[src/rtl/nco_sweep_ctrl.sv]
// Stepped linear frequency-sweep controller for the phase-accumulator tuning word M.
// Supports a single up-sweep or a continuous up/down triangle with per-step dwell.
module nco_sweep_ctrl #(
    parameter int WIDTH = 32,
    parameter int CW    = 16
) (
    input  logic             clk,
    input  logic             reset,
    input  logic             start,
    input  logic             stop,
    input  logic             mode,
    input  logic [WIDTH-1:0] f_start,
    input  logic [WIDTH-1:0] f_step,
    input  logic [CW-1:0]    n_steps,
    input  logic [CW-1:0]    dwell,
    output logic [WIDTH-1:0] M,
    output logic             busy,
    output logic             done,
    output logic             dir
);

    // state | meaning
    // IDLE  | waiting for start; M holds last value (0 after reset/abort)
    // RUN   | sweep active; dwell timer and step counter advancing
    typedef enum logic {IDLE = 1'b0, RUN = 1'b1} state_t;

    state_t           state_q, state_d;
    logic [WIDTH-1:0] m_q, m_d;
    logic [WIDTH-1:0] step_l_q, step_l_d;
    logic [CW-1:0]    nsteps_l_q, nsteps_l_d;
    logic [CW-1:0]    dwell_l_q, dwell_l_d;
    logic             mode_l_q, mode_l_d;
    logic [CW-1:0]    step_cnt_q, step_cnt_d;
    logic [CW-1:0]    dwell_cnt_q, dwell_cnt_d;
    logic             done_q, done_d;
    logic             dir_q, dir_d;

    always_ff @(posedge clk or negedge reset) begin
        if (!reset) begin
            state_q     <= IDLE;
            m_q         <= '0;
            step_l_q    <= '0;
            nsteps_l_q  <= '0;
            dwell_l_q   <= '0;
            mode_l_q    <= 1'b0;
            step_cnt_q  <= '0;
            dwell_cnt_q <= '0;
            done_q      <= 1'b0;
            dir_q       <= 1'b0;
        end else begin
            state_q     <= state_d;
            m_q         <= m_d;
            step_l_q    <= step_l_d;
            nsteps_l_q  <= nsteps_l_d;
            dwell_l_q   <= dwell_l_d;
            mode_l_q    <= mode_l_d;
            step_cnt_q  <= step_cnt_d;
            dwell_cnt_q <= dwell_cnt_d;
            done_q      <= done_d;
            dir_q       <= dir_d;
        end
    end

    always_comb begin
        state_d     = state_q;
        m_d         = m_q;
        step_l_d    = step_l_q;
        nsteps_l_d  = nsteps_l_q;
        dwell_l_d   = dwell_l_q;
        mode_l_d    = mode_l_q;
        step_cnt_d  = step_cnt_q;
        dwell_cnt_d = dwell_cnt_q;
        done_d      = 1'b0;
        dir_d       = dir_q;

        unique case (state_q)
            IDLE: begin
                if (start && !stop) begin
                    step_l_d    = f_step;
                    nsteps_l_d  = n_steps;
                    dwell_l_d   = dwell;
                    mode_l_d    = mode;
                    m_d         = f_start;
                    dir_d       = 1'b0;
                    step_cnt_d  = '0;
                    dwell_cnt_d = '0;
                    state_d     = RUN;
                end
            end
            RUN: begin
                // Abort takes priority over any dwell expiry in the same cycle.
                if (stop) begin
                    m_d         = '0;
                    dir_d       = 1'b0;
                    step_cnt_d  = '0;
                    dwell_cnt_d = '0;
                    state_d     = IDLE;
                end else if (dwell_cnt_q == dwell_l_q) begin
                    dwell_cnt_d = '0;
                    if (step_cnt_q < nsteps_l_q) begin
                        m_d        = dir_q ? (m_q - step_l_q) : (m_q + step_l_q);
                        step_cnt_d = step_cnt_q + 1'b1;
                    end else if (!mode_l_q) begin
                        done_d  = 1'b1;
                        state_d = IDLE;
                    end else begin
                        dir_d      = ~dir_q;
                        step_cnt_d = '0;
                    end
                end else begin
                    dwell_cnt_d = dwell_cnt_q + 1'b1;
                end
            end
            default: state_d = IDLE;
        endcase
    end

    assign M    = m_q;
    assign busy = (state_q == RUN);
    assign done = done_q;
    assign dir  = dir_q;

endmodule

[config.mk]
export PLATFORM = ihp-sg13g2
export DESIGN_NAME = nco_sweep_ctrl
export DESIGN_NICKNAME = d
export VERILOG_FILES = /design/src/rtl/nco_sweep_ctrl.sv
export SDC_FILE = /design/constraint.sdc
export NUM_CORES = 1
export LEC_CHECK = 0
export BUFFER_PORTS_ARGS = -buffer_cell sg13g2_buf_4
export CAP_MARGIN = 20
export CORE_AREA = 22 22 207 210
export DETAILED_ROUTE_END_ITERATION = 10
export DIE_AREA = 0 0 229 232
export PLACE_DENSITY = 0.81
export RECOVER_POWER = 50
export SKIP_CTS_REPAIR_TIMING = 1
export SYNTH_ARGS = -nofsm -noshare
export SYNTH_HDL_FRONTEND = slang
export SYNTH_SLANG_ARGS = --single-unit
[constraint.sdc]
create_clock -name clk -period 3.6 [get_ports clk]
set_input_delay 0.54 -clock clk [delete_from_list [all_inputs] [get_ports clk]]
set_output_delay 0.54 -clock clk [all_outputs]
set_load 0.05 [all_outputs]
== After elaboration in Yosys (flattened, before gate mapping) ==
Cells that the tools add are included.
Storage, ports and cells
  bits of input ports: 101
  output and inout bits: 35
  register bits after elaboration: 132
Cells by class
  bitwise gates (word level): 2
  add/sub/neg operators: 4
  equality and inequality tests: 7
  $lt $le $gt $ge: 1
  reduce and logical (&&, ||, !) cells: 6
  muxes and demuxes: 32
Operators by type and width (number)
  $mux 32: 5
  $mux 16: 7
  $pmux 16 s2: 2
  $pmux 32 s2: 1
  $add 16x1->16 const B: 2
  $add 32x32->32: 1
  $sub 32x32->32: 1
  $eq 16x16->1: 1
  $lt 16x16->1: 1
  $mux 1: 15
  $ne 3x2->1 const B: 3
  $reduce_and 3->1: 2
  $ne 4x2->1 const B: 1
  $pmux 1 s2: 2
  $reduce_and 4->1: 1
  $ne 3x3->1 const B: 1
  $ne 2x2->1 const B: 1
  $not 1->1: 2
  $reduce_and 2->1: 1
  $logic_and 1x1->1: 1
  $logic_not 1->1: 1

== Longest topological paths before layout ==
Gate-level depths: netlist of run 1.
  word-level depth: 6
  depth in mapped cells: 19
  mapped depth without buffers: 15

== Least setup slack after synthesis of run 1 ==
OpenSTA, ideal clock, no wires.
  kind: flip-flop to flip-flop
  start point: register dir_q, in the netlist dir
  end point: register m_q[31], in the netlist M[31]
  path buffers: 2
  arrival time: 2.470 ns
  path slack: 1.000 ns
  data required time: 3.470 ns
  setup time: 0.130 ns
  stages on the path, launching flop included: 18
  path through: dfrbpq_1 -> buf_2 -> inv_1 -> o21ai_1 -> xnor2_1 -> o21ai_1 -> a221oi_1 -> or2_1 -> and4_1 -> a21o_2 -> buf_8 -> a21oi_2 -> nor4_2 -> nor4_1 -> nor4_2 -> mux2_1 -> xnor2_1 -> o21ai_1
Between the ends
  cells in the longest elaborated chain, start to end: 5
Ends and longest elaborated chain
  from (decl): line 36  | logic dir_q, dir_d;
  from (signal assigned): line 60  | dir_q <= dir_d;
  $mux 32: line 101  | m_d = dir_q ? (m_q - step_l_q) : (m_q + step_l_q);
  $mux 32: line 100  | if (step_cnt_q < nsteps_l_q) begin
  $mux 32: line 98  | end else if (dwell_cnt_q == dwell_l_q) begin
  $mux 32: line 92  | if (stop) begin
  $pmux 32 s2: line 76  | unique case (state_q)
  to (signal assigned): line 52  | m_q <= m_d;
  to (decl): line 28  | logic [WIDTH-1:0] m_q, m_d;
No other way between the ends. The select of a mux whose other input is x is not followed.
A chain may end at the register's enable or synchronous reset.

== Final worst setup path of run 1 ==
  start point: register step_l_q[3]
  end point: register m_q[31], in the netlist M[31]
Between the ends
  cells in the longest elaborated chain, start to end: 6
  elaborated cells on any way between the ends: 7
Ends and longest elaborated chain
  from (decl): line 29  | logic [WIDTH-1:0] step_l_q, step_l_d;
  from (signal assigned): line 53  | step_l_q <= step_l_d;
  $add 32x32->32 / $sub 32x32->32 (equally long branches): line 101
  $mux 32 (*): line 101
  $mux 32 (*): line 100
  $mux 32 (*): line 98
  $mux 32 (*): line 92
  $pmux 32 s2 (*): line 76
Every way passes the cells marked *; elsewhere a longest branch is shown, timed or not. The select of a mux whose other input is x is not followed.

==> results of run 1 <==
[layout make-up]
cell class                      instances  area, µm²
Clock buffer                           49       1504
Multi-Input combinational cell       1018      10530
Fill cell                            1741      12650
Sequential cell                       132       6467
Timing Repair Buffer                  254       2707
Inverter                               63      344.7
Clock inverter                          4      21.77
[worst max-delay path by stage]
| stage | from | endpoint | cells past startpoint |
|---|---|---|---|
| floorplan | dir$_DFFE_PN0P_ | M[31]$_DFFE_PN0P_ | 17 |
| global placement | step_l_q[3]$_DFFE_PN0P_ | M[31]$_DFFE_PN0P_ | 16 |
| detailed placement | step_l_q[3]$_DFFE_PN0P_ | M[31]$_DFFE_PN0P_ | 16 |
| CTS | step_l_q[3]$_DFFE_PN0P_ | M[31]$_DFFE_PN0P_ | 16 |
| global route | step_l_q[3]$_DFFE_PN0P_ | M[31]$_DFFE_PN0P_ | 16 |
| finish | step_l_q[3]$_DFFE_PN0P_ | M[31]$_DFFE_PN0P_ | 16 |
[worst max-delay path, cell delays in order, from the launching register on]
cell and delay (ps):
sg13g2_dfrbpq_1 240, sg13g2_buf_2 150, sg13g2_nor4_2 270, sg13g2_and4_1 250, sg13g2_nand4_1 370, sg13g2_nand2_1 190, sg13g2_nand2b_1 90, sg13g2_a22oi_1 90
sg13g2_o21ai_1 80, sg13g2_o21ai_1 250, sg13g2_nand2_1 140, sg13g2_o21ai_1 210, sg13g2_nor4_1 100, sg13g2_nor4_2 230, sg13g2_mux2_1 220, sg13g2_xnor2_1 100
sg13g2_o21ai_1 70
[routing by layer]
layer / track usage [%] / part of all wire, % / vias to the layer above
Metal1: - / - / 5100
Metal2: 25.39 / 51 / 4554
Metal3: 15.57 / 43 / 385
Metal4: 0.3453 / 5.6 / 2
Metal5: 0 / 0.051 / -
[cells in the final DEF, fill, tap and decap left out, types with 4 or more instances in the layout]
| master | count |
|---|---|
| sg13g2_a21o_1 | 18 |
| sg13g2_buf_8 | 33 |
| sg13g2_a21oi_2 | 4 |
| sg13g2_nand2b_1 | 29 |
| sg13g2_xnor2_1 | 67 |
| sg13g2_nor4_2 | 9 |
| sg13g2_a21oi_1 | 66 |
| sg13g2_a221oi_1 | 30 |
| sg13g2_and4_1 | 7 |
| sg13g2_nand3_1 | 40 |
| sg13g2_buf_4 | 118 |
| sg13g2_nor2b_1 | 29 |
| sg13g2_xor2_1 | 27 |
| sg13g2_nor2_1 | 112 |
| sg13g2_nand3b_1 | 13 |
| sg13g2_nor4_1 | 22 |
| sg13g2_or3_1 | 8 |
| sg13g2_and2_1 | 35 |
| sg13g2_nor3_1 | 30 |
| sg13g2_or4_1 | 6 |
| sg13g2_or2_1 | 14 |
| sg13g2_nand2_1 | 126 |
| sg13g2_buf_2 | 4 |
| sg13g2_a21o_2 | 4 |
| sg13g2_buf_1 | 132 |
| sg13g2_dfrbpq_1 | 132 |
| sg13g2_mux2_1 | 48 |
| sg13g2_buf_16 | 16 |
| sg13g2_and3_1 | 15 |
| sg13g2_nand2_2 | 5 |
| sg13g2_inv_1 | 66 |
| sg13g2_a22oi_1 | 36 |
| sg13g2_o21ai_1 | 193 |
| sg13g2_nand4_1 | 20 |
[state kept, by name, summed over array words and instances (netlist names)]
signal,flops
M,32
step_l_q,32
dwell_cnt_q,16
dwell_l_q,16
nsteps_l_q,16
step_cnt_q,16
busy,1
dir,1
done,1
mode_l_q,1
[through the flow]
stage	instance area, µm²	util (%)	hold slack [ps]	cells
after floorplan	18430	-	281.9	1335
after global placement	20170	58.94	302.3	1467
after detailed placement	20170	58.94	309.2	1467
after CTS	21700	63.40	304.7	1520
after global routing	21580	63.04	290.0	1520
final	21580	63.04	312.7	1520
[power by group through the flow]
| stage | Clock (W) | Sequential, W | Combinational [W] |
|---|---|---|---|
| floorplan | 0 | 0.00324 | 0.00320 |
| global placement | 0 | 0.00321 | 0.00409 |
| detailed placement | 0 | 0.00323 | 0.00419 |
| CTS | 0.00189 | 0.00321 | 0.00423 |
| global route | 0.00196 | 0.00327 | 0.00459 |
| finish | 0.00188 | 0.00321 | 0.00422 |
[kinds of logic (layout without fill, tap and decap cells)]
logic type             after synthesis  count (layout)  synth area share [%]
multiplexers                        49              49                 4.933
XOR/XNOR                            94              94                 7.404
buffers and inverters              185             370                 7.759
AND/OR/NAND/NOR                    524             524                 25.71
AO/OA/AOI/OAI                      351             351                 19.10
flip-flops                         132             132                 35.09
==> flow_metrics.tcl, run 1 <==
set metrics [dict create \
    worstSkewPairLatency_ps 370 \
    synth_cells 1335 \
    maxSlewHeadroom_pct 80.04 \
    design.core.area_um2 34230 \
    timing.final.crit_share_pct 88.60 \
    cts_buffers 49 \
    placement_rows 49 \
    via_per_inst 6.606 \
    cts.path.max_buffers 3 \
    postRouteAntennaNets 0 \
    cts_tree "done" \
    global_route_wire_length_before_repair_um 63710 \
    drive_above_1_share_pct 13.03 \
    power.switching_w 0.003489 \
    static_leakage_power_nw 942.0 \
    quantity_of_i_o_buffers_inserted_on_ports 135 \
    synth.net_count 1436 \
    post_synth_main_area_contributors "sg13g2_dfrbpq_1 (35%), sg13g2_o21ai_1 (9.5%), sg13g2_xnor2_1 (5.3%)" \
    syn-mean-instance-area_um2 13.80 \
    setup_slack_after_placement_ps 475.5 \
    drt-metal2-wl_um 21130 \
    final-hold-violation-count 0 \
    worstMarginPinSlew_ps 500.4 \
    cap_violations 0 \
    yosysMostFrequentCell "sg13g2_o21ai_1" \
    worst_r2r_path_depth 16 \
    setup.worst_path.end_class "register" \
    drt_first_iter_violations 662 \
    n_tap_cell 0 \
    clock_power_share_pct 20.2 \
    drt-pass1-iter-count 4 \
    criticalPathCategory "reg2reg" \
    crit_fanout 8 \
    r2r_end "M[31]$_DFFE_PN0P_" \
    hold_end "M[6]$_DFFE_PN0P_" \
    power_density_nw_per_um2 431.5 \
    dieArea_um2 53130 \
    timing.final.max_slew_violations 0 \
    rsz0062_at_grt "false" \
    routed-wl-metal3_um 17880 \
    min_from "M[6]$_DFFE_PN0P_" \
    status "finished with violations" \
    grt_antenna_before_repair 0 \
    detailed_place_hpwl_um 32380 \
    clock_tree.htree_level_count 5 \
    worst_ep_arrival_time_ps 3430 \
    share_comb_of_total_power_pct 45.3 \
    r2r-start "step_l_q[3]$_DFFE_PN0P_" \
    grt_max_degree 17 \
    final_critical_path_setup_slack_ps 410.3 \
    clockRootBuffer "sg13g2_buf_8" \
    worst-r2r-setup-slack_ps 410 \
    synth_top_area_share_pct 35.09 \
    vdd_drop_max_mv 8.012 \
    area_delta_synth_final_pct 17.08 \
    detail_route.wl_per_cell_um 27.18 \
    failed_checks "fanout limit" \
    post-route-drc-count 0 \
    clk_pin_slew_worst_paths_ps 30 \
    setup.worst_path.start_class "register" \
    layout.nets 1619 \
    routabilityCongestion 0.5184 \
    p_seq_share_pct 34.5 \
    die_width_um 229 \
    count_of_antenna_diodes_in_the_layout 0 \
    p_sw_share_pct 37.47 \
    ys_dominant_reg_cell "sg13g2_dfrbpq_1" \
    die_y_um 232 \
    endpoints_failing_setup 0 \
    fin_skew_ps 17.91 \
    grt.total_usage_pct 10.07 \
    synth_seq_cells 132 \
    top_cells_by_instance_count_after_synthesis "sg13g2_o21ai_1 (193), sg13g2_dfrbpq_1 (132), sg13g2_nand2_1 (126), sg13g2_nor2_1 (112), sg13g2_buf_1 (97)" \
    critPathRequiredTime_ps 3840 \
    fmaxAchievable_mhz 313.5 \
    cts_num_sinks 132 \
    synth_warnings 1 \
    congestion_overflow_gr 0 \
    floorplan.initialDensity_pct 53.84 \
    internal-power_w 0.005820 \
    synthesis.area_um2 18430 \
    seq_area_frac_synth_pct 35.09 \
    finalCriticalPeriod_ps 3190 \
    detailroute.via_count 10040 \
    metal4WireLength_um 2295 \
    drv_fanout 1 \
    min_path_cells 2 \
    hold_removal_path_class "reg2reg" \
    p_total_w 0.009310 \
    grt_pass1_vias 9611 \
    io_pins 136 \
    setup-tns-final_ps 0 \
    post_synth_num_cell_types 40 \
    wirelength_um 41320 \
    synth.largest_area_cell "sg13g2_dfrbpq_1" \
]
Power figures use the tool's default switching activity.
==> run 2, diff against run 1 <==
--- a/config.mk
+++ b/config.mk
@@ -5,12 +5,13 @@
 export SDC_FILE = /design/constraint.sdc
 export NUM_CORES = 1
 export LEC_CHECK = 0
+export ABC_AREA = 1
 export BUFFER_PORTS_ARGS = -buffer_cell sg13g2_buf_4
 export CAP_MARGIN = 20
-export CORE_AREA = 22 22 207 210
+export CORE_AREA = 22 22 184 187
 export DETAILED_ROUTE_END_ITERATION = 10
-export DIE_AREA = 0 0 229 232
-export PLACE_DENSITY = 0.81
+export DIE_AREA = 0 0 206 209
+export PLACE_DENSITY = 0.83
 export RECOVER_POWER = 50
 export SKIP_CTS_REPAIR_TIMING = 1
 export SYNTH_ARGS = -nofsm -noshare
==> run 2 against run 1 <==
Compared with the run above: the flow still finishes with violations (fanout limit); flip-flop and latch count is the same; combinational power is 37% lower; sequential share of layout area rose by 6.4 points; wire length shrank 29%; global-route usage is 0.87 points lower; critical endpoint unchanged.
==> flow_metrics.tcl, run 2 <==
set metrics [dict create \
    status "finished with violations" \
    failed_checks "fanout limit" \
    n_tap_cell 0 \
    area_delta_synth_final_pct 25.60 \
    setup-tns-final_ps 0 \
    cts_tree "done" \
    clock_tree.htree_level_count 5 \
    metal4WireLength_um 999 \
    post_synth_num_cell_types 30 \
    detailed_place_hpwl_um 23300 \
    routabilityCongestion 0.5374 \
    drt_first_iter_violations 394 \
    postRouteAntennaNets 0 \
    fmaxAchievable_mhz 319.6 \
    clockRootBuffer "sg13g2_buf_8" \
    layout.nets 1286 \
    drt-metal2-wl_um 15970 \
    static_leakage_power_nw 666.4 \
    timing.final.crit_share_pct 86.90 \
    worst_ep_arrival_time_ps 3370 \
    ys_dominant_reg_cell "sg13g2_dfrbpq_1" \
    setup.worst_path.start_class "register" \
    detailroute.via_count 6998 \
    hold_removal_path_class "reg2reg" \
    clk_pin_slew_worst_paths_ps 20 \
    sequential_cell_area_um2 6467 \
    synth.largest_area_cell "sg13g2_dfrbpq_1" \
    largest_stage_delay_on_the_critical_path_ps 200 \
    criticalPathCategory "reg2reg" \
    drv_fanout 1 \
    routed-wl-metal3_um 12430 \
    dpl.cell_count 1134 \
    vdd_drop_max_mv 5.973 \
    worst_path_most_repeated_cell "sg13g2_nor2_2" \
    synth.net_count 1070 \
    rsz0062_at_grt "false" \
    dieArea_um2 43050 \
    power_density_nw_per_um2 412.9 \
    floorplan.initialDensity_pct 53.83 \
    post_synth_main_area_contributors "sg13g2_dfrbpq_1 (46%), sg13g2_a21oi_1 (5.9%), sg13g2_nand2_1 (5.6%)" \
    layout_commonest_cell "sg13g2_dfrbpq_1" \
    global_route_wire_length_before_repair_um 46450 \
    grt.total_usage_pct 9.203 \
    count_of_antenna_diodes_in_the_layout 0 \
    quantity_of_i_o_buffers_inserted_on_ports 135 \
    synth_cells 969 \
    via_per_inst 5.896 \
    layout.filler_cells 1272 \
    synthesis.area_um2 14150 \
    synth_warnings 1 \
    cts_buffers 49 \
    timing.final.max_slew_violations 0 \
    worstSkewPairLatency_ps 370 \
    yosysMostFrequentCell "sg13g2_dfrbpq_1" \
    endpoints_failing_setup 0 \
    synth_seq_cells 132 \
    synth_top_area_share_pct 45.70 \
    finalCriticalPeriod_ps 3129 \
    grt_pass1_vias 7077 \
    cap_violations 0 \
    crit_fanout 4 \
    fin_skew_ps 7.971 \
    die_y_um 209 \
    wirelength_um 29400 \
    final-hold-violation-count 0 \
    p_total_w 0.007339 \
    drive_above_1_share_pct 18.20 \
    seq_area_frac_synth_pct 45.70 \
    post-route-drc-count 0 \
    setup.worst_path.end_class "register" \
    multiInputGateArea_um2 6782 \
    worstMarginPinSlew_ps 308.4 \
    final_cells 1187 \
    design.core.area_um2 26290 \
    detail_route.wl_per_cell_um 24.77 \
    maxSlewHeadroom_pct 87.70 \
    grt_antenna_before_repair 0 \
    drt-pass1-iter-count 4 \
    finish.utilization_pct 67.61 \
    syn-mean-instance-area_um2 14.61 \
    congestion_overflow_gr 0 \
    layout_common_cells "sg13g2_dfrbpq_1 (132), sg13g2_buf_4 (125), sg13g2_inv_1 (122)" \
    grt_max_degree 17 \
    crit_path_top_delay_cell "sg13g2_dfrbpq_1" \
    top_cells_by_instance_count_after_synthesis "sg13g2_dfrbpq_1 (132), sg13g2_inv_1 (118), sg13g2_nand2_1 (109), sg13g2_a21oi_1 (92), sg13g2_nor2_1 (90)" \
    fin_hold_ws_ps 293.5 \
    io_pins 136 \
    critPathRequiredTime_ps 3840 \
    cts.path.max_buffers 3 \
    cts_num_sinks 132 \
    placement_rows 43 \
    die_width_um 206 \
]
[run 2: area by class of cell]
type,instances,area share [%]
Clock buffer,49,8.462
Clock inverter,4,0.1225
Inverter,121,3.736
Multi-Input combinational cell,685,38.15
Sequential cell,132,36.38
Timing Repair Buffer,196,13.15
[run 2: through the flow]
stage	cell area (µm²)	worst slack (ps)
CTS	17840	491.6
global route	17780	95.20
global placement	16320	694.6
detailed placement	16320	480.1
floorplan	14150	853.6
finish	17780	471.4
[run 2: critical path, delay by kind of cell, from the launching register on]
| family | cells | cell delay [ps] |
|---|---|---|
| AOI/OAI and AO/OA | 2 | 200 |
| and+or+nand+nor | 29 | 2410 |
| DFF | 1 | 200 |
| xor gates and xnor gates | 1 | 160 |
[run 2: power by group]
part           switching, W  internal (W)
Clock              0.000549       0.00132
Combinational       0.00160       0.00108
Sequential         0.000230       0.00257
[run 2: worst paths after layout]
path	from	slack, ps	endpoint	cells after the start
min reg2reg	step_cnt_q[5]$_DFFE_PN0P_	290	step_cnt_q[5]$_DFFE_PN0P_	2
min in group asynchronous	reset	600	M[16]$_DFFE_PN0P_	1
max in group asynchronous	reset	2000	M[4]$_DFFE_PN0P_	5
min	step_cnt_q[5]$_DFFE_PN0P_	290	step_cnt_q[5]$_DFFE_PN0P_	2
max	step_l_q[0]$_DFFE_PN0P_	470	M[31]$_DFFE_PN0P_	32
max reg2reg	step_l_q[0]$_DFFE_PN0P_	470	M[31]$_DFFE_PN0P_	32
[run 2: cells by family (layout without fill, tap and decap cells)]
kind of cell / after synthesis / count (layout) / synth area share [%]
simple gates: 388 / 388 / 23.35
compound gates: 198 / 198 / 13.52
buf+inv: 152 / 370 / 6.385
mux: 35 / 35 / 4.488
flops: 132 / 132 / 45.70
xor+xnor: 64 / 64 / 6.565
[run 2: layer usage]
layer | vias up | share of wire (%) | track usage [%]
Metal2 | 3108 | 54 | 22.97
Metal1 | 3738 | - | -
Metal3 | 152 | 42 | 14.32
Metal4 | 0 | 3.4 | 0.4446
Metal5 | - | 0 | 0
==> run 3, diff against run 2 <==
--- a/config.mk
+++ b/config.mk
@@ -6,12 +6,12 @@
 export NUM_CORES = 1
 export LEC_CHECK = 0
 export ABC_AREA = 1
-export BUFFER_PORTS_ARGS = -buffer_cell sg13g2_buf_4
 export CAP_MARGIN = 20
 export CORE_AREA = 22 22 184 187
 export DETAILED_ROUTE_END_ITERATION = 10
 export DIE_AREA = 0 0 206 209
-export PLACE_DENSITY = 0.83
+export DONT_BUFFER_PORTS = 1
+export PLACE_DENSITY = 0.77
 export RECOVER_POWER = 50
 export SKIP_CTS_REPAIR_TIMING = 1
 export SYNTH_ARGS = -nofsm -noshare
==> constraint.sdc (replaced) <==
create_clock -name clk -period 3.6 [get_ports clk]
set_input_delay 0.36 -clock clk [delete_from_list [all_inputs] [get_ports clk]]
set_output_delay 0.36 -clock clk [all_outputs]
set_load 0.05 [all_outputs]
==> run 3 against run 2 <==
Compared with the run above: the run still ends with fanout limit unresolved; power is 3.7% lower; register-to-register slack got worse by 20 ps; wire length shrank 8.4%; cell count shrank 13%.
==> flow_metrics.tcl, run 3 (synthesis results as in run 2) <==
set metrics [dict create \
    timing.final.max_slew_violations 0 \
    detailed_place_hpwl_um 20740 \
    fin_skew_ps 7.436 \
    cap_violations 0 \
    final_critical_path_setup_slack_ps 455.1 \
    drv_fanout 1 \
    global_route.usage.metal4_pct 0.03032 \
    fmaxAchievable_mhz 318.0 \
    drive_above_1_share_pct 8.801 \
    placement_rows 43 \
    clock_tree.htree_level_count 5 \
    grt.metal2_usage_pct 20.98 \
    hold_removal_path_class "in2async" \
    worst_ep_arrival_time_ps 3390 \
    count_of_antenna_diodes_in_the_layout 0 \
    setup.worst_path.end_class "register" \
    worstSkewPairLatency_ps 370 \
    global_route_wire_length_before_repair_um 41670 \
    grt_antenna_before_repair 0 \
    power_density_nw_per_um2 448.7 \
    via_per_inst 6.102 \
    endpoints_failing_setup 0 \
    grt_busiest_layer "Metal2" \
    die_y_um 209 \
    r2r_end "M[31]$_DFFE_PN0P_" \
    r2r-start "step_l_q[1]$_DFFE_PN0P_" \
    largest_stage_delay_on_the_critical_path_ps 210 \
    quantity_of_i_o_buffers_inserted_on_ports 0 \
    cts_num_sinks 132 \
    crit_path_top_delay_cell "sg13g2_dfrbpq_1" \
    cts.path.max_buffers 3 \
    setup-tns-final_ps 0 \
    drt_first_iter_violations 267 \
    p_total_w 0.007067 \
    grt.total_usage_pct 8.378 \
    routabilityCongestion 0.5392 \
    congestion_overflow_gr 0 \
    setup.worst_path.start_class "register" \
    grt_max_degree 133 \
    floorplan.initialDensity_pct 53.83 \
    dieArea_um2 43050 \
    setup_slack_after_placement_ps 503.3 \
    timing.final.crit_share_pct 87.36 \
    layout_common_cells "sg13g2_dfrbpq_1 (132), sg13g2_inv_1 (122), sg13g2_nand2_1 (109)" \
    status "finished with violations" \
    postRouteAntennaNets 0 \
    static_leakage_power_nw 757.9 \
    vdd_drop_max_mv 3.971 \
    detail_route.wl_per_cell_um 26.03 \
    drt-metal2-wl_um 14430 \
    worst_r2r_path_depth 32 \
    io_pins 136 \
    failed_checks "fanout limit" \
    design.core.area_um2 26290 \
    clk_pin_slew_worst_paths_ps 20 \
    worst-r2r-setup-slack_ps 460 \
    maxSlewHeadroom_pct 85.32 \
    layout_commonest_cell "sg13g2_dfrbpq_1" \
    layout.nets 1133 \
    n_tap_cell 0 \
    die_width_um 206 \
    detailroute.via_count 6309 \
    worstMarginPinSlew_ps 368.1 \
    drt-pass1-iter-count 4 \
    wirelength_um 26920 \
    worst_path_most_repeated_cell "sg13g2_nor2_2" \
    clockRootBuffer "sg13g2_buf_8" \
    metal4WireLength_um 537 \
    cts_buffers 49 \
    criticalPathCategory "reg2reg" \
    globalRoutemetal3Util_pct 13.28 \
    routed-wl-metal3_um 11950 \
    post-route-drc-count 0 \
    crit_fanout 4 \
    fin_hold_ws_ps 98.78 \
    final-hold-violation-count 0 \
    cts_tree "done" \
    finalCriticalPeriod_ps 3145 \
    critPathRequiredTime_ps 3840 \
    area_delta_synth_final_pct 11.29 \
    grt_pass1_vias 6282 \
    rsz0062_at_grt "false" \
]
## run 3: metrics by stage
step / utilization (%) / area [µm²] / std cells
4_1_cts: 59.91 / 15750 / 1034
3_5_place_dp: 54.10 / 14220 / 981
5_1_grt: 59.91 / 15750 / 1034
6_report: 59.91 / 15750 / 1034
2_1_floorplan: - / 14150 / 969
3_3_place_gp: 54.10 / 14220 / 981
## run 3: where the power goes
group,internal (W),switching [W],total [W]
logic,0.000881,0.00123,0.00211
registers,0.00257,0.000524,0.00309
clock network,0.00132,0.000547,0.00187
## run 3: how the worst max path moves through the flow
stage / from / slack (ps) / endpoint
2_1_floorplan: dir$_DFFE_PN0P_ / 850 / M[31]$_DFFE_PN0P_
3_3_place_gp: step_l_q[0]$_DFFE_PN0P_ / 630 / M[31]$_DFFE_PN0P_
3_5_place_dp: step_l_q[1]$_DFFE_PN0P_ / 500 / M[31]$_DFFE_PN0P_
4_1_cts: step_l_q[1]$_DFFE_PN0P_ / 470 / M[31]$_DFFE_PN0P_
5_1_grt: step_l_q[1]$_DFFE_PN0P_ / 80 / M[31]$_DFFE_PN0P_
6_report: step_l_q[1]$_DFFE_PN0P_ / 460 / M[31]$_DFFE_PN0P_
## run 3: final cells by class
cell class              instances  area, µm²
inverters                     121      664.1
clock buffers                  49       1504
multi-input cells             685       6782
fillers                      1385      10540
repair buffers                 43      312.1
clock inverters                 4      21.77
flip-flops and latches        132       6467
## run 3: metal layers
layer | share of wire (%) | vias to the layer above
Metal2 | 54 | 2777
Metal4 | 2.0 | 0
Metal1 | - | 3425
Metal5 | 0 | -
Metal3 | 44 | 107
## run 3: critical path, delay by kind of cell, from the launching register on
kind             cells  cell delay [ps]
AO/OA/AOI/OAI        2              190
AND/OR/NAND/NOR     29             2440
flip-flops           1              210
XOR/XNOR             1              160
